This run uses the ASAP7 PDK with modified .lib files. The gates' delay, capacitance and power values were changed, so the results differ from those of the original ASAP7. The other PDK files (.lef, .gds, wire RC) are unchanged.

<file path="src/rtl/fan_pkg.sv">
// Shared constants, types and helpers for the fan speed / PWM path.
package fan_pkg;

    localparam int DUTY_W    = 7;
    localparam int PWM_STEPS = 100;

    typedef logic [DUTY_W-1:0] duty_t;

    localparam duty_t DUTY_MAX = duty_t'(100);

    typedef enum logic [1:0] {
        DIR_HOLD,
        DIR_UP,
        DIR_DOWN
    } ramp_dir_e;

    function automatic duty_t clamp_duty(input duty_t d);
        return (d > DUTY_MAX) ? DUTY_MAX : d;
    endfunction

    // Counter width for a 0..n-1 counter; never below one bit.
    function automatic int cnt_width(input int n);
        return (n > 1) ? $clog2(n) : 1;
    endfunction

endpackage

</file>
<file path="src/rtl/fan_tick_gen.sv">
// Free-running divider: one-cycle tick on the last clock of every DIV clocks.
module fan_tick_gen
    import fan_pkg::*;
#(
    parameter int DIV = 1000
) (
    input  logic clk,
    input  logic reset_p,
    output logic tick
);

    localparam int               CNT_W = cnt_width(DIV);
    localparam logic [CNT_W-1:0] LAST  = CNT_W'(DIV - 1);
    localparam logic [CNT_W-1:0] ONE   = CNT_W'(1);

    logic [CNT_W-1:0] cnt;

    // NOTE: non-blocking assignments for all registered state so every flop updates together.
    always_ff @(posedge clk or posedge reset_p) begin
        if (reset_p)          cnt <= '0;
        else if (cnt == LAST) cnt <= '0;
        else                  cnt <= cnt + ONE;
    end

    assign tick = (cnt == LAST);

endmodule

</file>
<file path="src/rtl/fan_pwm_ramp.sv">
// Fan/LED PWM stage: soft-ramped duty, latched into the PWM only at period boundaries.
// PERIOD = SYS_FREQ/PWM_FREQ must be a multiple of 100 and at least 100.
module fan_pwm_ramp
    import fan_pkg::*;
#(
    parameter int SYS_FREQ     = 100_000_000,
    parameter int PWM_FREQ     = 10_000,
    parameter int RAMP_STEP_MS = 10
) (
    input  logic              clk,
    input  logic              reset_p,
    input  logic              enable,
    input  logic [DUTY_W-1:0] duty_target,
    output logic              pwm_out,
    output logic [DUTY_W-1:0] duty_now,
    output logic [DUTY_W-1:0] duty_applied,
    output logic              ramping,
    output logic              period_tick
);

    localparam int PERIOD    = SYS_FREQ / PWM_FREQ;
    localparam int STEP_CLKS = PERIOD / PWM_STEPS;
    localparam int STEP_W    = cnt_width(STEP_CLKS);
    localparam int PCT_W     = cnt_width(PWM_STEPS);

    localparam logic [STEP_W-1:0] STEP_LAST = STEP_W'(STEP_CLKS - 1);
    localparam logic [STEP_W-1:0] STEP_ONE  = STEP_W'(1);
    localparam logic [PCT_W-1:0]  PCT_LAST  = PCT_W'(PWM_STEPS - 1);
    localparam logic [PCT_W-1:0]  PCT_ONE   = PCT_W'(1);
    localparam duty_t             DUTY_ONE  = duty_t'(1);

    logic [STEP_W-1:0] step_cnt;
    logic [PCT_W-1:0]  pct_cnt;
    duty_t             tgt;
    duty_t             duty_next;
    ramp_dir_e         dir;
    logic              ramp_tick;

    assign tgt = clamp_duty(duty_target);

    // PWM timebase: step_cnt subdivides each 1 % slot, pct_cnt walks 0..99.
    always_ff @(posedge clk or posedge reset_p) begin
        if (reset_p) begin
            step_cnt <= '0;
            pct_cnt  <= '0;
        end else if (step_cnt == STEP_LAST) begin
            step_cnt <= '0;
            pct_cnt  <= (pct_cnt == PCT_LAST) ? '0 : pct_cnt + PCT_ONE;
        end else begin
            step_cnt <= step_cnt + STEP_ONE;
        end
    end

    assign period_tick = (pct_cnt == PCT_LAST) && (step_cnt == STEP_LAST);

    generate
        if (RAMP_STEP_MS == 0) begin : g_no_ramp
            assign ramp_tick = 1'b0;
        end else begin : g_ramp
            localparam int               RAMP_W    = cnt_width(RAMP_STEP_MS);
            localparam logic [RAMP_W-1:0] RAMP_LAST = RAMP_W'(RAMP_STEP_MS - 1);
            localparam logic [RAMP_W-1:0] RAMP_ONE  = RAMP_W'(1);

            logic              ms_tick;
            logic [RAMP_W-1:0] ramp_cnt;

            fan_tick_gen #(.DIV(SYS_FREQ / 1000)) u_ms_tick (
                .clk     (clk),
                .reset_p (reset_p),
                .tick    (ms_tick)
            );

            // Counts whole milliseconds; free-running, untouched by target changes.
            always_ff @(posedge clk or posedge reset_p) begin
                if (reset_p)                   ramp_cnt <= '0;
                else if (ms_tick) ramp_cnt <= (ramp_cnt == RAMP_LAST) ? '0 : ramp_cnt + RAMP_ONE;
            end

            assign ramp_tick = ms_tick && (ramp_cnt == RAMP_LAST);
        end
    endgenerate

    // NOTE: every always_comb output gets a default first, so no path can infer a latch.
    always_comb begin
        dir       = DIR_HOLD;
        duty_next = duty_now;
        if (duty_now < tgt)      dir = DIR_UP;
        else if (duty_now > tgt) dir = DIR_DOWN;

        if (!enable) begin
            duty_next = '0;
        end else if (RAMP_STEP_MS == 0) begin
            duty_next = tgt;
        end else if (ramp_tick) begin
            case (dir)
                DIR_UP:   duty_next = duty_now + DUTY_ONE;
                DIR_DOWN: duty_next = duty_now - DUTY_ONE;
                default:  duty_next = duty_now;
            endcase
        end
    end

    // The latch samples duty_now before this clock's ramp step lands.
    always_ff @(posedge clk or posedge reset_p) begin
        if (reset_p) begin
            duty_now     <= '0;
            ramping      <= 1'b0;
            duty_applied <= '0;
            pwm_out      <= 1'b0;
        end else begin
            duty_now     <= duty_next;
            ramping      <= (duty_next != tgt);
            if (!enable)          duty_applied <= '0;
            else if (period_tick) duty_applied <= duty_now;
            pwm_out      <= enable && (pct_cnt < duty_applied);
        end
    end

endmodule

</file>
<file path="config.mk">
export PLATFORM = asap7
export DESIGN_NAME = fan_pwm_ramp
export DESIGN_NICKNAME = d
export VERILOG_FILES = /design/src/rtl/fan_pkg.sv /design/src/rtl/fan_tick_gen.sv /design/src/rtl/fan_pwm_ramp.sv
export SDC_FILE = /design/constraint.sdc
export NUM_CORES = 1
export LEC_CHECK = 0
export ABC_CLOCK_PERIOD_IN_PS = 470
export BC_NLDM_LIB_FILES = /design/modified/asap7sc7p5t_AO_RVT_FF_nldm_211120.lib /design/modified/asap7sc7p5t_INVBUF_RVT_FF_nldm_220122.lib /design/modified/asap7sc7p5t_OA_RVT_FF_nldm_211120.lib /design/modified/asap7sc7p5t_SIMPLE_RVT_FF_nldm_211120.lib /design/modified/asap7sc7p5t_SEQ_RVT_FF_nldm_220123.lib
export BUFFER_PORTS_ARGS = -buffer_cell BUFx4_ASAP7_75t_R
export CAP_MARGIN = 10
export CORE_MARGIN = 2.5
export CORE_UTILIZATION = 55
export CORNER = BC
export DETAILED_ROUTE_END_ITERATION = 16
export GPL_TIMING_DRIVEN = 0
export HOLD_SLACK_MARGIN = 3.0
export MAX_ROUTING_LAYER = M5
export PLACE_DENSITY = 0.72
export SLEW_MARGIN = 25
export SYNTH_ARGS = -nofsm -noshare
export SYNTH_HDL_FRONTEND = slang
export SYNTH_SLANG_ARGS = --single-unit
export TNS_END_PERCENT = 30
</file>
<file path="constraint.sdc">
# times in ps, capacitances in fF
create_clock -name clk -period 470 [get_ports clk]
set_input_delay 47 -clock clk [delete_from_list [all_inputs] [get_ports clk]]
set_output_delay 47 -clock clk [all_outputs]
set_load 0.5 [all_outputs]
</file>
<file path="asap7_excerpts/config.mk">
# From asap7/config.mk (excerpt)
# A value set with ?= is a default, which the design's own settings replace.
export DONT_USE_CELLS          = *x1p*_ASAP7* *xp*_ASAP7*
export DONT_USE_CELLS          += SDF* ICG*
export IO_PLACER_H             ?= M4
export IO_PLACER_V             ?= M5
export PLACE_DENSITY ?= 0.60
export MIN_ROUTING_LAYER       ?= M2
export MIN_CLK_ROUTING_LAYER   ?= M4
export MAX_ROUTING_LAYER       ?= M7
</file>
<file path="asap7_excerpts/tech.lef">
# From asap7/lef/asap7_tech_1x_201209.lef (excerpt)
LAYER M2
  TYPE ROUTING ;
  DIRECTION HORIZONTAL ;
  WIDTH 0.018 ;
  PITCH 0.045 0.036 ;
END M2
LAYER M3
  TYPE ROUTING ;
  DIRECTION VERTICAL ;
  PITCH 0.036 ;
  WIDTH 0.018 ;
END M3
LAYER M4
  TYPE ROUTING ;
  DIRECTION HORIZONTAL ;
  PITCH 0.048 ;
  WIDTH 0.024 ;
END M4
LAYER M5
  TYPE ROUTING ;
  DIRECTION VERTICAL ;
  PITCH 0.048 ;
  WIDTH 0.024 ;
END M5
LAYER M6
  TYPE ROUTING ;
  DIRECTION HORIZONTAL ;
  PITCH 0.064 ;
  WIDTH 0.032 ;
END M6
LAYER M7
  TYPE ROUTING ;
  DIRECTION VERTICAL ;
  PITCH 0.064 ;
  WIDTH 0.032 ;
  TYPE ROUTING ;
  DIRECTION VERTICAL ;
END M7
# From asap7/lef/asap7sc7p5t_28_R_1x_220121a.lef (excerpt)
SITE asap7sc7p5t
  CLASS CORE ;
  SIZE 0.054 BY 0.270 ;
END asap7sc7p5t
</file>
<file path="asap7_excerpts/setRC.tcl">
# From asap7/setRC.tcl (excerpt)
# Resistance in kohm and capacitance in fF, per um of wire. Final timing uses extracted values instead.
set_layer_rc -layer M2 -resistance 4.62311E-02 -capacitance 1.84542E-01
set_layer_rc -layer M3 -resistance 3.63251E-02 -capacitance 1.53955E-01
set_layer_rc -layer M4 -resistance 2.03083E-02 -capacitance 1.89434E-01
set_layer_rc -layer M5 -resistance 1.93005E-02 -capacitance 1.71593E-01
set_layer_rc -layer M6 -resistance 1.18619E-02 -capacitance 1.76146E-01
set_layer_rc -layer M7 -resistance 1.25311E-02 -capacitance 1.47030E-01
set_wire_rc -signal -resistance 3.23151E-02 -capacitance 1.73323E-01
set_wire_rc -clock -resistance 5.13971E-02 -capacitance 1.44549E-01
</file>
<file path="asap7_excerpts/modified/cells.lib">
/* modified .lib (not the original values) */
/* An excerpt, not the whole library; the values are the modified ones that the flow read. It holds,
   for a selection of cell families, the type with the most total area after synthesis of run 1.
   Some cells of the worst setup path after synthesis of run 1 are included. Delay tables are given
   for some arcs of that path, cut to the rows and columns near its slews and loads. Where several
   tables fit an arc's edges, the slowest sets its delay; tables that set no delay on this path are
   left out. The other tables are samples, cut to their first index points. Units and nominal
   conditions, the same in each file, are given once. Other cells, attributes and tables are
   omitted. */
/* /design/modified/asap7sc7p5t_AO_RVT_FF_nldm_211120.lib (modified) */
library (asap7sc7p5t_AO_RVT_FF_nldm_211120) {
  delay_model : table_lookup;
  capacitive_load_unit (1,ff);
  leakage_power_unit : "1pW";
  time_unit : "1ps";
  voltage_unit : "1V";
  input_threshold_pct_fall : 50;
  input_threshold_pct_rise : 50;
  nom_voltage : 0.77;
  output_threshold_pct_fall : 50;
  output_threshold_pct_rise : 50;
  slew_lower_threshold_pct_fall : 10;
  slew_lower_threshold_pct_rise : 10;
  slew_upper_threshold_pct_fall : 90;
  slew_upper_threshold_pct_rise : 90;
  lu_table_template (delay_template_7x7_x1) {
    variable_1 : input_net_transition;
    variable_2 : total_output_net_capacitance;
  }
  cell (AO21x1_ASAP7_75t_R) {
    area : 0.08748;
    leakage_power () {
      value : 70.533;
    }
    pin (Y) {
      direction : output;
      function : "(A1 * A2) + (B)";
      timing () {
        related_pin : "A1";
        timing_sense : positive_unate;
        timing_type : combinational;
        cell_rise (delay_template_7x7_x1) {
          index_1 ("5, 10");
          index_2 ("0.72, 1.44, 2.88");
          values ( \
            "7.99858, 9.47414, 12.1171", \
            "8.5681, 10.0461, 12.6855" \
          );
        }
      }
    }
    pin (A1) {
      direction : input;
      capacitance : 0.452606;
    }
    pin (A2) {
      direction : input;
      capacitance : 0.462946;
    }
    pin (B) {
      direction : input;
      capacitance : 0.463158;
    }
  }
}
/* /design/modified/asap7sc7p5t_INVBUF_RVT_FF_nldm_220122.lib (modified) */
library (asap7sc7p5t_INVBUF_RVT_FF_nldm_211120) {
  lu_table_template (delay_template_7x7_x1) {
    variable_1 : input_net_transition;
    variable_2 : total_output_net_capacitance;
  }
  cell (BUFx2_ASAP7_75t_R) {
    area : 0.0729;
    leakage_power () {
      value : 147.864;
    }
    pin (Y) {
      direction : output;
      function : "A";
      timing () {
        related_pin : "A";
        timing_sense : positive_unate;
        timing_type : combinational;
        cell_rise (delay_template_7x7_x1) {
          index_1 ("5, 10, 20");
          index_2 ("2.88, 5.76, 11.52");
          values ( \
            "7.72436, 9.81592, 13.7735", \
            "8.50777, 10.6006, 14.5575", \
            "9.8941, 11.9816, 15.938" \
          );
        }
      }
    }
    pin (A) {
      direction : input;
      capacitance : 0.473174;
    }
  }
  cell (INVx1_ASAP7_75t_R) {
    area : 0.04374;
    leakage_power () {
      value : 44.0319;
    }
    pin (Y) {
      direction : output;
      function : "!A";
      timing () {
        related_pin : "A";
        timing_sense : negative_unate;
        timing_type : combinational;
        cell_fall (delay_template_7x7_x1) {
          index_1 ("10, 20, 40, 80");
          index_2 ("1.44, 2.88");
          values ( \
            "5.7938, 8.29988", \
            "7.41695, 10.482", \
            "9.50219, 13.6468", \
            "12.0632, 17.5353" \
          );
        }
      }
    }
    pin (A) {
      direction : input;
      capacitance : 0.478601;
    }
  }
}
/* /design/modified/asap7sc7p5t_OA_RVT_FF_nldm_211120.lib (modified) */
library (asap7sc7p5t_OA_RVT_FF_nldm_211120) {
  lu_table_template (delay_template_7x7_x1) {
    variable_1 : input_net_transition;
    variable_2 : total_output_net_capacitance;
  }
  cell (OA21x2_ASAP7_75t_R) {
    area : 0.10206;
    pin (Y) {
      direction : output;
      function : "(A1 * B) + (A2 * B)";
      timing () {
        related_pin : "A1";
        timing_sense : positive_unate;
        timing_type : combinational;
        cell_rise (delay_template_7x7_x1) {
          index_1 ("5, 10, 20");
          index_2 ("1.44, 2.88");
          values ( \
            "13.5709, 15.7666", \
            "14.839, 17.0352", \
            "17.2702, 19.4438" \
          );
        }
      }
    }
    pin (A1) {
      direction : input;
      capacitance : 0.618357;
    }
    pin (A2) {
      direction : input;
      capacitance : 0.64849;
    }
    pin (B) {
      direction : input;
      capacitance : 0.636321;
    }
  }
  cell (OAI21x1_ASAP7_75t_R) {
    area : 0.11664;
    leakage_power () {
      value : 89.7431;
    }
    pin (Y) {
      direction : output;
      function : "(!A1 * !A2) + (!B)";
    }
    pin (A1) {
      direction : input;
      capacitance : 1.23921;
    }
    pin (A2) {
      direction : input;
      capacitance : 1.07892;
    }
    pin (B) {
      direction : input;
      capacitance : 1.37889;
    }
  }
}
/* /design/modified/asap7sc7p5t_SIMPLE_RVT_FF_nldm_211120.lib (modified) */
library (asap7sc7p5t_SIMPLE_RVT_FF_nldm_250407) {
  lu_table_template (delay_template_7x7) {
    variable_1 : input_net_transition;
    variable_2 : total_output_net_capacitance;
  }
  power_lut_template (power_template_7x7) {
    variable_1 : input_transition_time;
    variable_2 : total_output_net_capacitance;
  }
  cell (AND2x2_ASAP7_75t_R) {
    area : 0.08748;
    cell_leakage_power : 136.17;
    leakage_power () {
      value : 136.17;
    }
    pin (Y) {
      direction : output;
      function : "(A * B)";
      timing () {
        related_pin : "A";
        timing_sense : positive_unate;
        timing_type : combinational;
        cell_fall (delay_template_7x7) {
          index_1 ("5, 10");
          index_2 ("1.44, 2.88, 5.76");
          values ( \
            "13.7537, 15.8519, 19.4187", \
            "15.3355, 17.4339, 21.0049" \
          );
        }
      }
      internal_power () {
        related_pin : "B";
        rise_power (power_template_7x7) {
          index_1 ("5, 10, 20");
          index_2 ("1.44, 2.88");
          values ( \
            "0.479303, 0.495309", \
            "0.472056, 0.486046", \
            "0.462935, 0.471589" \
          );
        }
      }
    }
    pin (A) {
      direction : input;
      capacitance : 0.565527;
    }
    pin (B) {
      direction : input;
      capacitance : 0.577011;
    }
  }
  cell (FAx1_ASAP7_75t_R) {
    area : 0.20412;
    pin (CON) {
      direction : output;
      function : "(!A * !B) + (!A * !CI) + (!B * !CI)";
      timing () {
        related_pin : "CI";
        timing_sense : negative_unate;
        timing_type : combinational;
        when : "(!A * B)";
        cell_rise (delay_template_7x7) {
          index_1 ("5, 10");
          index_2 ("1.44, 2.88");
          values ( \
            "12.497, 17.9483", \
            "13.5414, 19.0318" \
          );
        }
      }
    }
    pin (SN) {
      direction : output;
      function : "(A * B * !CI) + (A * !B * CI) + (!A * B * CI) + (!A * !B * !CI)";
    }
    pin (A) {
      direction : input;
      capacitance : 1.69592;
    }
    pin (B) {
      direction : input;
      capacitance : 1.86084;
    }
    pin (CI) {
      direction : input;
      capacitance : 1.37057;
    }
  }
  cell (MAJx2_ASAP7_75t_R) {
    area : 0.13122;
    cell_leakage_power : 133.707;
    leakage_power () {
      value : 133.707;
    }
    pin (Y) {
      direction : output;
      function : "(A * B) + (A * C) + (B * C)";
    }
    pin (A) {
      direction : input;
      capacitance : 0.547874;
    }
    pin (B) {
      direction : input;
      capacitance : 1.03808;
    }
    pin (C) {
      direction : input;
      capacitance : 0.89396;
    }
  }
  cell (NAND2x1_ASAP7_75t_R) {
    area : 0.08748;
    cell_leakage_power : 65.7205;
    leakage_power () {
      value : 65.7205;
    }
    pin (Y) {
      direction : output;
      function : "(!A) + (!B)";
      timing () {
        related_pin : "B";
        timing_sense : negative_unate;
        timing_type : combinational;
        cell_rise (delay_template_7x7) {
          index_1 ("5, 10");
          index_2 ("0.72, 1.44");
          values ( \
            "5.41976, 7.23152", \
            "6.78937, 8.62726" \
          );
        }
      }
    }
    pin (A) {
      direction : input;
      capacitance : 0.841604;
    }
    pin (B) {
      direction : input;
      capacitance : 0.842829;
    }
  }
  cell (NOR2x1_ASAP7_75t_R) {
    area : 0.08748;
    cell_leakage_power : 68.3506;
    leakage_power () {
      value : 68.3506;
    }
    pin (Y) {
      direction : output;
      function : "(!A * !B)";
      timing () {
        related_pin : "A";
        timing_sense : negative_unate;
        timing_type : combinational;
        cell_rise (delay_template_7x7) {
          index_1 ("5, 10, 20");
          index_2 ("0.72, 1.44");
          values ( \
            "3.77544, 4.82658", \
            "4.45359, 5.53828", \
            "5.32726, 6.62052" \
          );
        }
      }
    }
    pin (A) {
      direction : input;
      capacitance : 0.795291;
    }
    pin (B) {
      direction : input;
      capacitance : 0.806059;
    }
  }
  cell (OR2x2_ASAP7_75t_R) {
    area : 0.08748;
    pin (Y) {
      direction : output;
      function : "(A) + (B)";
      timing () {
        related_pin : "B";
        timing_sense : positive_unate;
        timing_type : combinational;
        cell_fall (delay_template_7x7) {
          index_1 ("5, 10, 20");
          index_2 ("1.44, 2.88");
          values ( \
            "12.0065, 13.8175", \
            "13.1096, 14.9238", \
            "15.3512, 17.1553" \
          );
        }
      }
    }
    pin (A) {
      direction : input;
      capacitance : 0.476519;
    }
    pin (B) {
      direction : input;
      capacitance : 0.474795;
    }
  }
  cell (OR3x1_ASAP7_75t_R) {
    area : 0.08748;
    cell_leakage_power : 107.026;
    leakage_power () {
      value : 107.026;
    }
    pin (Y) {
      direction : output;
      function : "(A) + (B) + (C)";
    }
    pin (A) {
      direction : input;
      capacitance : 0.542567;
    }
    pin (B) {
      direction : input;
      capacitance : 0.508945;
    }
    pin (C) {
      direction : input;
      capacitance : 0.536402;
    }
  }
  cell (TIEHIx1_ASAP7_75t_R) {
    area : 0.04374;
    cell_leakage_power : 0.856198;
    leakage_power () {
      value : 0.856198;
    }
    pin (H) {
      direction : output;
      function : "1";
    }
  }
  cell (XNOR2x2_ASAP7_75t_R) {
    area : 0.16038;
    pin (Y) {
      direction : output;
      function : "(A * B) + (!A * !B)";
      timing () {
        related_pin : "B";
        timing_sense : negative_unate;
        timing_type : combinational;
        when : "!A";
        cell_fall (delay_template_7x7) {
          index_1 ("5, 10");
          index_2 ("1.44, 2.88");
          values ( \
            "15.7184, 17.379", \
            "16.4865, 18.1438" \
          );
        }
      }
    }
    pin (A) {
      direction : input;
      capacitance : 0.779213;
    }
    pin (B) {
      direction : input;
      capacitance : 0.730325;
    }
  }
  cell (XOR2x2_ASAP7_75t_R) {
    area : 0.16038;
    cell_leakage_power : 231.848;
    leakage_power () {
      value : 231.848;
    }
    pin (Y) {
      direction : output;
      function : "(A * !B) + (!A * B)";
      internal_power () {
        related_pin : "B";
        rise_power (power_template_7x7) {
          index_1 ("5, 10");
          index_2 ("1.44, 2.88, 5.76");
          values ( \
            "1.14205, 1.15398, 1.17366", \
            "1.13123, 1.14557, 1.16115" \
          );
        }
      }
    }
    pin (A) {
      direction : input;
      capacitance : 0.716995;
    }
    pin (B) {
      direction : input;
      capacitance : 0.778853;
    }
  }
}
/* /design/modified/asap7sc7p5t_SEQ_RVT_FF_nldm_220123.lib (modified) */
library (asap7sc7p5t_SEQ_RVT_FF_nldm_220123) {
  lu_table_template (delay_template_7x7) {
    variable_1 : input_net_transition;
    variable_2 : total_output_net_capacitance;
  }
  power_lut_template (passive_power_template_7x1) {
    variable_1 : input_transition_time;
  }
  cell (DFFASRHQNx1_ASAP7_75t_R) {
    area : 0.37908;
    leakage_power () {
      value : 154.444;
    }
    pin (QN) {
      direction : output;
      function : "IQN";
      timing () {
        related_pin : "CLK";
        timing_sense : non_unate;
        timing_type : rising_edge;
        cell_rise (delay_template_7x7) {
          index_1 ("5, 10, 20");
          index_2 ("0.72, 1.44");
          values ( \
            "34.7273, 38.0473", \
            "36.1515, 39.4809", \
            "38.6968, 42.0266" \
          );
        }
      }
    }
    pin (CLK) {
      direction : input;
      capacitance : 0.518247;
      internal_power () {
        when : "(!D * !RESETN * !SETN * !QN)";
        rise_power (passive_power_template_7x1) {
          index_1 ("5, 10");
          values ( \
            "0.217425, 0.214279" \
          );
        }
      }
    }
    pin (D) {
      direction : input;
      capacitance : 0.642132;
    }
    pin (RESETN) {
      direction : input;
      capacitance : 0.826996;
    }
    pin (SETN) {
      direction : input;
      capacitance : 1.19939;
    }
    ff (IQN,IQNN) {
      clear : "!SETN";
      clocked_on : "CLK";
      next_state : "!D";
      preset : "!RESETN";
    }
  }
}
</file>
# results with the modified .lib
After elaboration in Yosys (flattened, before gate mapping)
Cells that the tools add are included.
Widths: inputs -> output; s select.
{ "totals": {"ff_bits": 51, "in_bits": 10, "out_inout_bits": 17, "elab_cells": 41} }
{ "op_classes": {"add_sub_neg": 6, "order_cmp": 4, "n_eq_ne": 8, "n_mux": 12, "reduce_logical": 3} }
{ "ops": {"columns": ["op", "n"], "rows": [
  ["$mux 7", 7],
  ["$add 7x1->7 const B", 3],
  ["$add 17x1->17 const B", 1],
  ["$eq 17x17->1 const B", 1],
  ["$mux 17", 1],
  ["$eq 7x7->1 const B", 2],
  ["$lt 7x7->1", 2],
  ["$pmux 7 s2", 1],
  ["$gt 7x7->1", 1],
  ["$gt 7x7->1 const B", 1],
  ["$ne 7x7->1", 1],
  ["$sub 7x1->7 const B", 1],
  ["$add 4x1->4 const B", 1],
  ["$eq 4x4->1 const B", 1],
  ["$mux 2", 2],
  ["$mux 4", 1],
  ["$logic_and 1x1->1", 3],
  ["$eq 2x1->1 const B", 1],
  ["$eq 2x2->1 const B", 1],
  ["$ne 2x1->1 const B", 1]
]} }

Logic depth before layout (Yosys ltp)
Gate-level depths: netlist of run 1.
{ "depth": {"ltp_word": 10, "ltp_mapped": 17, "ltp_nobuf": 14} }

Cells and area by module
From an unflattened synthesis of run 1, not the netlist that was laid out.
{ "unflattened": {"cells_unflattened": 308, "hier_area_um2": 45.227} }
{ "modules_own_cells": {"columns": ["module", "instances", "cells_each", "area_per_inst_um2", "seq_area_each_um2"], "rows": [
  ["fan_pwm_ramp", 1, 239, 33.388, 12.889],
  ["fan_tick_gen", 1, 69, 11.839, 6.444]
]} }

Worst setup path before layout of run 1
Ideal clock, no wire load.
{ "synth_path": {"path_kind": "input -> register", "start": "in duty_target[5]", "end": "reg ramping", "setup_ps": 5.1, "arrival_time_ps": 282.8, "slack_ps": 182.1, "path_stages": 16, "path_buffers": 3, "path_cell_list": "BUFx6f > NAND2x1 > BUFx2 > OA21x2 > XNOR2x2 > OR5x1 > OR2x2 > BUFx6f > AND2x2 > FAx1 > INVx1 > OR5x1 > AND3x1 > OA21x2 > OR5x1 > OR4x1"} }
{ "synth_between": {"elab_chain_cells": 10, "elab_cells_between_ends": 12, "classes_between": "order compare: 3; eq/ne: 3; mux: 6"} }
{ "synth_lines": {"columns": ["element", "line_no", "rtl"], "rows": [
  ["from (decl)", "fan_pwm_ramp.sv:13", "input logic [DUTY_W-1:0] duty_target,"],
  ["$gt 7x7->1", "fan_pkg.sv:18", "return (d > DUTY_MAX) ? DUTY_MAX : d;"],
  ["$mux 7 *", "fan_pkg.sv:18", null],
  ["$gt 7x7->1", "fan_pwm_ramp.sv:88", "else if (duty_now > tgt) dir = DIR_DOWN;"],
  ["$mux 2", "fan_pwm_ramp.sv:88", null],
  ["$mux 2", "fan_pwm_ramp.sv:87", "if (duty_now < tgt) dir = DIR_UP;"],
  ["$eq 2x2->1 or $eq 2x1->1 (tied branches)", "fan_pwm_ramp.sv:95", "case (dir)"],
  ["$pmux 7 s2", "fan_pwm_ramp.sv:95", null],
  ["$mux 7", "fan_pwm_ramp.sv:94", "end else if (ramp_tick) begin"],
  ["$mux 7", "fan_pwm_ramp.sv:90", "if (!enable) begin"],
  ["$ne 7x7->1 *", "fan_pwm_ramp.sv:112", "ramping <= (duty_next != tgt);"],
  ["to (signal assigned)", "fan_pwm_ramp.sv:112", null],
  ["to (decl)", "fan_pwm_ramp.sv:17", "output logic ramping,"]
]} }
Every way passes the cells marked *; elsewhere a longest branch is shown, timed or not.
A chain may end at the register's enable or synchronous reset.

Final worst setup path of run 1
{ "layout_path": {"start": "reg duty_now[3]", "end": "reg ramping"} }
{ "layout_between": {"elab_chain_cells": 8, "elab_cells_between_ends": 12, "classes_between": "add/sub: 2; order compare: 2; eq/ne: 3; mux: 5"} }
{ "layout_lines": {"columns": ["element", "line_no", "rtl"], "rows": [
  ["from (decl)", "fan_pwm_ramp.sv:15", "output logic [DUTY_W-1:0] duty_now,"],
  ["from (signal assigned)", "fan_pwm_ramp.sv:111", "duty_now <= duty_next;"],
  ["$gt 7x7->1", "fan_pwm_ramp.sv:88", null],
  ["$mux 2", "fan_pwm_ramp.sv:88", null],
  ["$mux 2", "fan_pwm_ramp.sv:87", null],
  ["$eq 2x2->1 or $eq 2x1->1 (tied branches)", "fan_pwm_ramp.sv:95", null],
  ["$pmux 7 s2", "fan_pwm_ramp.sv:95", null],
  ["$mux 7 *", "fan_pwm_ramp.sv:94", null],
  ["$mux 7 *", "fan_pwm_ramp.sv:90", null],
  ["$ne 7x7->1 *", "fan_pwm_ramp.sv:112", null]
]} }
Marks and branches as above.

Cells and area after synthesis of run 1, for the excerpt's cell types
{ "synth_cell_usage": {"columns": ["cell_type", "n", "total_area_um2"], "rows": [
  ["DFFASRHQNx1", 51, 19.333],
  ["XOR2x2", 13, 2.085],
  ["AND2x2", 23, 2.012],
  ["NAND2x1", 23, 2.012],
  ["OR3x1", 23, 2.012],
  ["XNOR2x2", 12, 1.925],
  ["OAI21x1", 13, 1.516],
  ["AO21x1", 17, 1.487],
  ["INVx1", 32, 1.400],
  ["MAJx2", 7, 0.919],
  ["OA21x2", 8, 0.816],
  ["BUFx2", 11, 0.802],
  ["NOR2x1", 8, 0.700],
  ["OR2x2", 8, 0.700],
  ["FAx1", 1, 0.204],
  ["TIEHIx1", 1, 0.044],
  ["types not in the excerpt (14)", 68, 7.713],
  ["all cells", 319, 45.679]
]} }

Cell delays on the worst setup path before layout of run 1
Ideal clock, no wire load.
{ "synth_launch": {"path_kind": "input -> register", "port_arrival_ps": 47.0} }
{ "synth_path_arcs": {"columns": ["cell_type", "arc", "edges", "input_transition_ps", "fanout", "load_cap_fF", "cell_delay_ps"], "rows": [
  ["BUFx6f", "A->Y", "fall->fall", 0.0, 7, 4.41, 5.5],
  ["NAND2x1", "B->Y", "fall->rise", 3.6, 2, 1.08, 6.0],
  ["BUFx2", "A->Y", "rise->rise", 9.4, 10, 5.54, 10.3],
  ["OA21x2", "A1->Y", "rise->rise", 9.9, 3, 2.04, 15.7],
  ["XNOR2x2", "B->Y", "rise->fall", 9.0, 2, 1.00, 15.8],
  ["OR5x1", "E->Y", "fall->fall", 4.9, 3, 1.93, 26.9],
  ["OR2x2", "B->Y", "fall->fall", 13.2, 1, 1.09, 13.4],
  ["BUFx6f", "A->Y", "fall->fall", 5.3, 9, 4.93, 6.6],
  ["AND2x2", "A->Y", "fall->fall", 3.9, 1, 1.37, 13.3],
  ["FAx1", "CI->CON", "fall->rise", 6.6, 5, 2.64, 17.4],
  ["INVx1", "A->Y", "rise->fall", 32.7, 4, 2.01, 10.2],
  ["OR5x1", "C->Y", "fall->fall", 12.6, 5, 2.94, 29.3],
  ["AND3x1", "B->Y", "fall->fall", 16.9, 1, 0.62, 13.1],
  ["OA21x2", "A1->Y", "fall->fall", 5.4, 1, 0.47, 13.2],
  ["OR5x1", "E->Y", "fall->fall", 4.9, 1, 0.54, 22.7],
  ["OR4x1", "A->Y", "fall->fall", 7.7, 1, 0.64, 16.2]
]} }
{ "synth_path_end": {"arrival_time_ps": 282.8, "required_time_ps": 464.9, "slack_ps": 182.1} }

# results with the modified .lib
==> metrics.md, run 1 <==
| Metric | Value |
|---|---|
| Result of the run | complete, no violations |
| Total number of yosys warnings | 1 |
| End of the worst register-to-register path | ramping |
| Post-CTS setup buffer count | 0 |
| Sequential element share of the synthesized area | 42.3% |
| Maximum clock insertion buffer count | 2 |
| Switching pwr | approximately 74 uW |
| Peak fanout along the critical path | 9 |
| Setup TNS | 0 ps |
| DIE WIDTH | between 10 and 15 microns |
| Switching fraction of total power | a little under half |
| Final Skew | 3.77 ps |
| First-pass iteration count of the detailed router | 3 |
| Total of buffers placed on input and output ports | 24 |
| Most repeated cell in the gate-level netlist after synthesis | DFFASRHQNx1 |
| Maximum clock frequency | 3300 MHz |
| Area fraction of the dominant cell type after synthesis | approximately 42% |
| Post-Syn Instances | 319 |
| Startpoint of the worst register-to-register path | duty_now[3] |
| Detail Route Antenna Nets | 0 |
| Number of buffers created by CTS | 5 |
| Post-detail-place hpwl | 644 microns |
| Wire length the detailed router placed on M2 | 333 microns |
| Worst-case reg-to-reg path depth | 14 |
| Weighted congestion at the end of routability-driven global placement | 0.557 |
| Final setup vio count | 0 |
| Final min period | 303 ps |
| Comb power frac | 13.8% |
| Setup slack of the most critical reg-to-reg path | 167 ps |
| Max Cap Violations | 0 |
| Count of vias placed by the detailed router | 3123 |
| Number of unique standard cell types used by synthesis | 30 |
| Initial standard-cell utilization of the core | 56.5% |
| Area post-placement | 52.8 sq um |
| Clock Sinks | 51 |
| Top cells by instance count after synthesis | DFFASRHQNx1, INVx1, AND2x2, NAND2x1, OR3x1 |
| Diode count | 0 |
| Final Hold Fails | 0 |
| Vias/cell | 6.66 |
| Min-delay src | g_ramp.ramp_cnt[3] |
| Initial DRC Count | 86 |
| Worst EP arrival | 324 ps |
| Total track usage | 6.58% |
| Max Slew Vio Count | 0 |
| Hold buffer count at cts | 0 |
| Largest net degree at the start of global routing | 21 |
| Avg WL per Cell | 1.74 microns |
| Worst slew margin relative to its limit | slightly below 70% |
| Power share of the clock group | between 40% and 50% |
| Leakage dissipation | 0.0370 uW |
| Pwr dens | 3040 nW/um^2 |
| Number of remaining DRC errors | 0 |
| Number of gates resized after cts | 0 |
| Cell area after synthesis | between 40 and 50 sq um |
| Total congestion overflow | 0 |
| Number of nets in the layout | 413 |
| Primary FF master, synth | DFFASRHQNx1 |
| Boundary Pins | 27 |
| Number of synthesized register bits | 51 |
| Crit path max-delay cell type | DFFASRHQNx1 |
| Critical Path Most Common Cell | OR5x1 |
| Final std cell area, no fill | 53.9 sq um |
| Final period util | about 64% |
| Standard cell core area | 80.8 sq um |
| Async set-or-reset flop fraction in the synthesized netlist | 100% |
| Internal Power | around 90 uW |
| Wire length on M4 | 59 microns |
| Worst-path clk slew | 21 ps |
| Worst hold path endpoint | g_ramp.ramp_cnt[3] |
| TritonCTS clock tree | done |
| Crit path required time | 491 ps |
| Die Area | roughly 200 sq um |
| Delay of the slowest cell on the worst path | 55 ps |
| Clock latency at the later pin of the worst-skew pair | 22 ps |
| Worst Max-Slew Pin Slew | slightly below 100 ps |
| Clock root buffer master | BUFx2 |
| Worst hold path stage count | 1 |
| Type of element launching the critical path | flip-flop |
| Standard-cell row count | 33 |
| Detailed-routed wire length on M3 | around 400 microns |
| Fraction of layout instances using a drive strength above 1 | roughly a third |
| WL final | 815 microns |
| Post-synthesis area per instance | approximately 0.14 sq um |
| Endpoint kind of the worst setup timing path | flip-flop |
| Leading cell types by total area after synthesis | DFFASRHQNx1, XOR2x2, AND2x2 |
| Worst-path cell chain | AND2x2 > AO221x1 > AO221x1 > OR5x1 > OR2x2 > BUFx6f > AND2x2 > FAx1 > INVx1 > OR5x1 > AND3x1 > OA21x2 > OR5x1 > OR4x1 |
| Share of total power in sequential cells | 37.7% |
| Worst-case vdd ir drop | around 0.0021 V |
| Vias in the first global route | 2831 |
| H-Tree Level Count | 2 |
| Area Overhead vs Synth | 18.1% |
| Unrepaired setup endpoints after global routing | false |
| Biggest area consumer among synthesized cells | DFFASRHQNx1 |
| Wire length of the first global-routing pass | 1340 microns |
| Startpoint-to-endpoint class of the critical path | reg2reg |
| Path category of the worst min-delay check | reg2reg |
| Die height | around 14 microns |
-- how the worst max path moves through the flow --
stage / depth (start not counted) / to / start / slack, ps
5_1_grt: 14 / ramping / duty_now[3] / 160
3_3_place_gp: 16 / ramping / duty_target[6] / 159
6_report: 14 / ramping / duty_now[3] / 167
2_1_floorplan: 16 / ramping / duty_target[5] / 182
4_1_cts: 14 / ramping / duty_now[3] / 170
3_5_place_dp: 16 / ramping / duty_target[6] / 159
-- metal layers --
layer | global-route usage [%] | part of all wire (%)
M2 | 11.9 | 41
M4 | 1.46 | 7.2
M3 | 9.85 | 49
M6 | - | 0
M5 | 1.31 | 3.1
M7 | - | 0
-- cell type report --
type	instances	area [sq um]
buffer	13	1.09
clock buffer	5	0.365
clock inverter	3	0.816
fill	431	26.9
inverter	32	1.40
multi-input combinational	222	23.8
sequential	51	19.3
tap	66	1.92
tie	51	2.23
timing repair buffer	26	2.97
-- cells by family (layout without fill, tap and decap cells) --
| family | after synthesis | after routing | synth area share [%] |
|---|---|---|---|
| simple gates | 132 | 132 | 27.1 |
| compound gates | 57 | 57 | 13.8 |
| flops | 51 | 51 | 42.3 |
| buf+inv | 45 | 79 | 5.46 |
| xor+xnor | 25 | 25 | 8.78 |
| fa+ha+maj | 8 | 8 | 2.46 |
| other cells | 1 | 51 | 0.0958 |
-- state kept, by name, summed over array words and instances, names as in the netlist --
register and flops:
pct_cnt 7, duty_applied 7, g_ramp.ramp_cnt 4, duty_now 7, pwm_out 1, g_ramp.u_ms_tick.cnt 17
step_cnt 7, ramping 1
-- per-stage QoR --
step | setup WS (ps) | total power [uW] | cells | utilization (%) | hold WS [ps]
after floorplan | 182 | 80.9 | 369 | - | 33.2
after global placement | 159 | 84.7 | 459 | 64.6 | 34.2
after detailed placement | 159 | 86.2 | 461 | 65.3 | 34.2
after CTS | 170 | 166 | 469 | 66.7 | 34.2
after global routing | 160 | 172 | 469 | 66.7 | 35.8
final | 167 | 164 | 469 | 66.7 | 33.9
-- power by group through the flow --
stage	logic [uW]	clock network (uW)	registers, uW
after floorplan	17.0	0	63.9
after global placement	20.8	0	63.9
after detailed placement	22.3	0	63.9
after CTS	22.4	81.4	61.9
after global routing	24.0	85.9	61.8
final	22.5	79.5	61.9
-- worst max-delay path, delay by kind of cell, from the launching register on --
| kind | cells | cell delay (ps) |
|---|---|---|
| AND/OR/NAND/NOR | 8 | 161 |
| flip-flops | 1 | 55 |
| adder cells (fa/ha/maj) | 1 | 20 |
| AO/OA/AOI/OAI | 3 | 42 |
| buffers and inverters | 2 | 19 |
-- placed cells by master, fill, tap and decap left out, types with 2 or more instances in the layout --
cell type,instances
DFFASRHQNx1,51
TIEHIx1,51
INVx1,32
BUFx4,24
OR3x1,23
NAND2x1,23
AND2x2,23
AO21x1,17
BUFx2,16
AND3x1,14
OAI21x1,13
XOR2x2,13
AND4x1,12
XNOR2x2,12
OA211x2,10
OR2x2,8
NOR2x1,8
OA21x2,8
OR5x1,8
OR4x1,7
MAJx2,7
AND5x1,3
BUFx6f,2
NOR3x1,2
AO221x1,2
AOI21x1,2
AOI211x1,2
AO32x1,2
BUFx12f,2
Power figures use the tool's default switching activity.
==> run 2: changes to the inputs <==
ABC_CLOCK_PERIOD_IN_PS = 310   (was 470)
clock period = 310 ps   (was 470 ps; I/O delays follow)
# results with the modified .lib
==> metrics.md, run 2 (synthesized netlist as in run 1, its figures left out) <==
| Metric | Value |
|---|---|
| Result of the run | complete, no violations |
| Total of buffers placed on input and output ports | 24 |
| Final period util | between 90% and 100% |
| Peak fanout along the critical path | 9 |
| Worst-case reg-to-reg path depth | 14 |
| Clock Sinks | 51 |
| Vias/cell | 6.67 |
| Number of flip-flops under the largest register name | 17 |
| Final setup vio count | 0 |
| Endpoint kind of the worst setup timing path | flip-flop |
| Worst-case vdd ir drop | 0.00326 V |
| Avg WL per Cell | 1.74 microns |
| WL final | 816 microns |
| Number of buffers created by CTS | 5 |
| Final Hold Fails | 0 |
| Switching fraction of total power | around 45% |
| Final Skew | 3.78 ps |
| Worst Max-Slew Pin Slew | 97.3 ps |
| Worst-path clk slew | 21 ps |
| Worst-path cell chain | XNOR2x2 > OR4x1 > AND3x1 > OR5x1 > OR2x2 > BUFx6f > AND2x2 > FAx1 > INVx1 > OR5x1 > AND3x1 > OA21x2 > OR5x1 > OR4x1 |
| Number of nets in the layout | between 400 and 500 |
| Setup slack of the most critical reg-to-reg path | between 10 and 15 ps |
| Vias in the first global route | 2831 |
| M2 track utilization from global routing | 11.9% |
| Most frequent cells in the layout | DFFASRHQNx1, TIEHIx1, INVx1 |
| Critical Path Start | duty_now[5] |
| Register ranked first by flip-flop count | g_ramp.u_ms_tick.cnt |
| Total congestion overflow | 0 |
| Diode count | 0 |
| Number of fill cells in the layout | around 430 |
| Critical Path Most Common Cell | OR5x1 |
| Wire length of the first global-routing pass | 1340 microns |
| Pwr dens | between 4000 and 5000 nW/um^2 |
| Post-detail-place hpwl | 644 microns |
| Path category of the worst min-delay check | in2async |
| Initial DRC Count | 109 |
| Die Area | 199 sq um |
| Worst EP arrival | 318 ps |
| Die height | approximately 14 microns |
| Max Cap Violations | 0 |
| Count of vias placed by the detailed router | about 3100 |
| Largest net degree at the start of global routing | 21 |
| Leakage dissipation | 0.0372 uW |
| Boundary Pins | 27 |
| Standard cell core area | just over 80 sq um |
| Standard-cell row count | 33 |
| Startpoint-to-endpoint class of the critical path | reg2reg |
| GRT busiest layer | M2 |
| Unrepaired setup endpoints after global routing | false |
| Weighted congestion at the end of routability-driven global placement | 0.557 |
| Type of element launching the critical path | flip-flop |
| Maximum clock insertion buffer count | 2 |
| Initial standard-cell utilization of the core | 56.5% |
| Total track usage | under 10% |
| End of the worst register-to-register path | ramping |
| Max Slew Vio Count | 0 |
| DIE WIDTH | 14.1 microns |
| TritonCTS clock tree | done |
| Crit path max-delay cell type | DFFASRHQNx1 |
| H-Tree Level Count | 2 |
| Endpoint of the most critical setup path | ramping |
| M3 Track Usage GR | 9.85% |
| Startpoint of the worst register-to-register path | duty_now[5] |
| Share of total power in sequential cells | 37.7% |
| Clock latency at the later pin of the worst-skew pair | 22 ps |
| Delay of the slowest cell on the worst path | 53 ps |
| Fraction of layout instances using a drive strength above 1 | 32.2% |
| Final min period | 298 ps |
| Power share of the clock group | 48.6% |
| Switching pwr | 113 uW |
| First-pass iteration count of the detailed router | 3 |
| Number of remaining DRC errors | 0 |
| PnR Total Power | 249 uW |
| Detail Route Antenna Nets | 0 |
| Comb power frac | 13.7% |
| Area Overhead vs Synth | 18.3% |
| Clock root buffer master | BUFx2 |
| Worst slew margin relative to its limit | 69.6% |
| Crit path required time | 329 ps |
| Internal Power | approximately 140 uW |
| Maximum clock frequency | around 3400 MHz |
| M4 capacity usage during global routing | between 1 and 1.5% |
| Hold buffer count at cts | 0 |
| Setup TNS | 0 ps |
-- run 2: cell types whose count changed in the layout (fill, tap and decap cells not counted) --
cell	delta
BUFx3	+1
-- run 2: cell type report --
class	count	area [sq um]	share of cell area (%)
multi-input cells	222	23.8	44.1
flip-flops and latches	51	19.3	35.8
repair buffers	27	3.06	5.67
tie cells	51	2.23	4.13
well taps	66	1.92	3.56
inverters	32	1.40	2.59
plain buffers	13	1.09	2.02
clock inverters	3	0.816	1.51
clock buffers	5	0.365	0.675
-- run 2: critical path: cells and delay by family (launching register included) --
kind / cells / cell delay [ps]
compound gates: 1 / 13
xor+xnor: 1 / 19
fa+ha+maj: 1 / 20
buf+inv: 2 / 18
flops: 1 / 53
simple gates: 9 / 170
-- run 2: what timing repair did --
action	4_1_cts	5_1_grt
setup buffers	0	1
gates resized for setup	0	0
setup endpoints to repair	0	1
-- run 2: how the worst min path moves through the flow --
stage	slack (ps)	from	cells past startpoint	end
3_5_place_dp	34	g_ramp.ramp_cnt[3]	1	g_ramp.ramp_cnt[3]
4_1_cts	25	reset_p	2	pct_cnt[1]
2_1_floorplan	33	g_ramp.ramp_cnt[3]	1	g_ramp.ramp_cnt[3]
5_1_grt	26	reset_p	2	pct_cnt[1]
6_report	25	reset_p	2	pct_cnt[1]
3_3_place_gp	34	g_ramp.ramp_cnt[3]	1	g_ramp.ramp_cnt[3]
-- run 2: power by group through the flow --
stage / clock (uW) / sequential (uW) / combinational [uW]
after floorplan: 0 / 96.9 / 25.7
final: 121 / 93.8 / 34.2
after detailed placement: 0 / 96.8 / 33.9
after global routing: 130 / 93.7 / 36.3
after global placement: 0 / 96.9 / 31.5
after CTS: 123 / 93.8 / 34.0
-- run 2: stage by stage --
| stage | util [%] | cell area, sq um | setup WS (ps) | hold slack [ps] | instances |
|---|---|---|---|---|---|
| 2_1_floorplan | - | 47.9 | 33.4 | 33.2 | 369 |
| 3_3_place_gp | 64.6 | 52.2 | 12.1 | 34.2 | 459 |
| 3_5_place_dp | 65.3 | 52.8 | 11.8 | 34.2 | 461 |
| 4_1_cts | 66.7 | 53.9 | 10.1 | 25.0 | 469 |
| 5_1_grt | 66.8 | 54.0 | 2.36 | 26.2 | 470 |
| 6_report | 66.8 | 54.0 | 11.8 | 24.6 | 470 |
-- run 2: metal layers --
layer	routed length [microns]	part of all wire [%]	vias to the layer above
M4	58	7.1	24
M5	25	3.1	0
M6	0	0	0
M1	-	-	1221
M7	0	0	-
M2	334	41	1758
M3	397	49	132
==> run 3: changes to the inputs <==
ABC_AREA = 1   (was default)
MAX_ROUTING_LAYER = default   (was M5)
PLACE_DENSITY = 0.71   (was 0.72)
# results with the modified .lib
==> metrics.md, run 3 <==
| Metric | Value |
|---|---|
| Result of the run | complete, no violations |
| M3 Track Usage GR | 10.4% |
| Number of remaining DRC errors | 0 |
| Sequential element share of the synthesized area | 36.1% |
| Crit path required time | around 320 ps |
| Path category of the worst min-delay check | in2async |
| Wire length of the first global-routing pass | ~1500 microns |
| M4 capacity usage during global routing | less than 1% |
| Standard-cell row count | 35 |
| Final min period | 211 ps |
| Initial DRC Count | 25 |
| Final std cells w/o fill | around 550 |
| Standard cell core area | 92.4 sq um |
| Total placed cells including tap cells | 547 |
| Endpoint of the most critical setup path | ramping |
| Pwr dens | 4010 nW/um^2 |
| Async set-or-reset flop fraction in the synthesized netlist | 100% |
| Boundary Pins | 27 |
| Setup slack of the most critical reg-to-reg path | 99 ps |
| Number of flip-flops under the largest register name | 17 |
| Number of synthesized register bits | 51 |
| Most common library cell in the layout ignoring fill and taps | INVx1 |
| Post-Syn Instances | 400 |
| Register ranked first by flip-flop count | g_ramp.u_ms_tick.cnt |
| Post-synthesis area per instance | 0.134 sq um |
| GRT busiest layer | M2 |
| Final Skew | 3.52 ps |
| Type of element launching the critical path | flip-flop |
| Post-detail-place hpwl | roughly 700 microns |
| Max Slew Vio Count | 0 |
| Hold buffer count at cts | 0 |
| Primary FF master, synth | DFFASRHQNx1 |
| Worst EP arrival | 220 ps |
| Initial standard-cell utilization of the core | approximately 58% |
| Number of unique standard cell types used by synthesis | 36 |
| Total congestion overflow | 0 |
| Biggest area consumer among synthesized cells | DFFASRHQNx1 |
| Worst-case vdd ir drop | 0.00236 V |
| Fraction of layout instances using a drive strength above 1 | between 20 and 25% |
| Peak fanout along the critical path | 9 |
| Final Hold Fails | 0 |
| H-Tree Level Count | 2 |
| Count of vias placed by the detailed router | roughly 3300 |
| Weighted congestion at the end of routability-driven global placement | 0.540 |
| Dominant delay contributor by cell family on the critical path | simple AND/OR/NAND/NOR gates |
| Number of gates resized after cts | 0 |
| Total of buffers placed on input and output ports | 24 |
| Cell count along the critical path | 20 |
| Number of buffers created by CTS | 5 |
| Final setup vio count | 0 |
| Vias/cell | 5.99 |
| Maximum clock insertion buffer count | 2 |
| First-pass iteration count of the detailed router | 4 |
| Setup TNS | 0 ps |
| Vias in the first global route | 3234 |
| Final core area utilization | 66.6% |
| Diode count | 0 |
| Area fraction of the dominant cell type after synthesis | a little over a third |
| Endpoint kind of the worst setup timing path | flip-flop |
| TritonCTS clock tree | done |
| Total number of yosys warnings | 1 |
| Die height | 14.9 microns |
| Cell area after synthesis | 53.5 sq um |
| Clock latency at the later pin of the worst-skew pair | ~22 ps |
| Area Overhead vs Synth | 14.8% |
| Clock root buffer master | BUFx2 |
| Unrepaired setup endpoints after global routing | false |
| Number of buffers and inverters on the critical path | 6 |
| Leakage dissipation | 0.0408 uW |
| Number of fill cells in the layout | 532 |
| Worst Max-Slew Pin Slew | 66.1 ps |
| Worst-case reg-to-reg path depth | 20 |
| Worst slew margin relative to its limit | 79.3% |
| Crit path max-delay cell type | DFFASRHQNx1 |
| Largest net degree at the start of global routing | 16 |
| Final period util | about 68% |
| Max Cap Violations | 0 |
| Top cells by instance count after synthesis | INVx1, NOR2x1, DFFASRHQNx1, NOR3x1, XOR2x2 |
| Worst-path clk slew | 18 ps |
| Total track usage | 4.88% |
| Most repeated cell in the gate-level netlist after synthesis | INVx1 |
| End of the worst register-to-register path | ramping |
| Die Area | 221 sq um |
| Avg WL per Cell | 1.56 microns |
| Detail Route Antenna Nets | 0 |
| Critical Path Start | duty_now[6] |
| Delay of the slowest cell on the worst path | 48 ps |
| Maximum clock frequency | 4740 MHz |
| DIE WIDTH | 14.9 microns |
| Most frequent cells in the layout | INVx1, NOR2x1, DFFASRHQNx1, TIEHIx1, NOR3x1 |
| Worst hold slack | 16.2 ps |
| Clock Sinks | just over 50 |
| Leading cell types by total area after synthesis | DFFASRHQNx1, NOR2x1, NOR3x1 |
| Worst-path cell chain | INVx1 > MAJx2 > NOR2x1 > INVx1 > NOR2x2 > AOI21x1 > BUFx6f > FAx1 > INVx1 > NOR3x1 > NOR2x1 > INVx1 > NOR3x1 > NOR2x1 > NOR2x1 > INVx1 > NOR2x1 > NAND2x1 > NOR3x1 > NAND2x2 |
| M2 track utilization from global routing | 11.0% |
| WL final | between 800 and 900 microns |
| Startpoint of the worst register-to-register path | duty_now[6] |
| Post-CTS setup buffer count | 0 |
| Startpoint-to-endpoint class of the critical path | reg2reg |
| Number of nets in the layout | between 400 and 500 |
==> run 3: worst min path at each step <==
| stage | startpoint | to | slack [ps] | cells after the start |
|---|---|---|---|---|
| 5_1_grt | duty_target[6] | ramping | 16 | 4 |
| 2_1_floorplan | g_ramp.u_ms_tick.cnt[0] | g_ramp.u_ms_tick.cnt[0] | 30 | 0 |
| 4_1_cts | duty_target[6] | ramping | 16 | 4 |
| 3_3_place_gp | step_cnt[0] | step_cnt[0] | 31 | 0 |
| 6_report | reset_p | g_ramp.u_ms_tick.cnt[0] | 16 | 2 |
| 3_5_place_dp | g_ramp.u_ms_tick.cnt[0] | g_ramp.u_ms_tick.cnt[0] | 32 | 0 |
==> run 3: cells by family after synthesis <==
group           share of synthesized area (%)
flops                                    36.1
other cells                            0.0817
simple gates                             30.7
xor+xnor                                 7.68
buf+inv                                  11.0
fa+ha+maj                               0.627
compound gates                           13.9
==> run 3: layer usage <==
| metal | up-vias | part of all wire, % | routed length [microns] |
|---|---|---|---|
| M1 | 1340 | - | - |
| M2 | 1860 | 42 | 358 |
| M3 | 99 | 52 | 446 |
| M4 | 17 | 4.6 | 40 |
| M5 | 0 | 2.0 | 17 |
| M6 | 0 | 0 | 0 |
| M7 | - | 0 | 0 |
==> run 3: through the flow <==
stage | power (uW) | setup slack [ps] | instance area [sq um]
2_1_floorplan | 128 | 117 | 55.7
3_3_place_gp | 134 | 101 | 60.2
3_5_place_dp | 137 | 102 | 60.8
4_1_cts | 251 | 97.7 | 61.5
5_1_grt | 259 | 89.0 | 61.5
6_report | 247 | 99.2 | 61.5
==> run 3: area by class of cell <==
cell class / instances / area [sq um] / share of cell area [%]
plain buffers: 7 / 0.948 / 1.54
clock buffers: 6 / 0.510 / 0.830
clock inverters: 1 / 0.146 / 0.237
inverters: 107 / 4.91 / 7.99
multi-input cells: 234 / 28.3 / 46.0
flip-flops and latches: 51 / 19.3 / 31.5
well taps: 70 / 2.04 / 3.32
tie cells: 51 / 2.23 / 3.63
repair buffers: 27 / 3.06 / 4.98
==> run 3: where the power goes <==
group / total (uW) / leakage [uW] / switching [uW] / internal (uW)
Combinational: 40.0 / 0.0357 / 27.1 / 12.9
Clock: 113 / 0.000768 / 82.7 / 30.1
Sequential: 94.0 / 0.00430 / 0.0127 / 94.0
Total: 247 / 0.0408 / 110 / 137
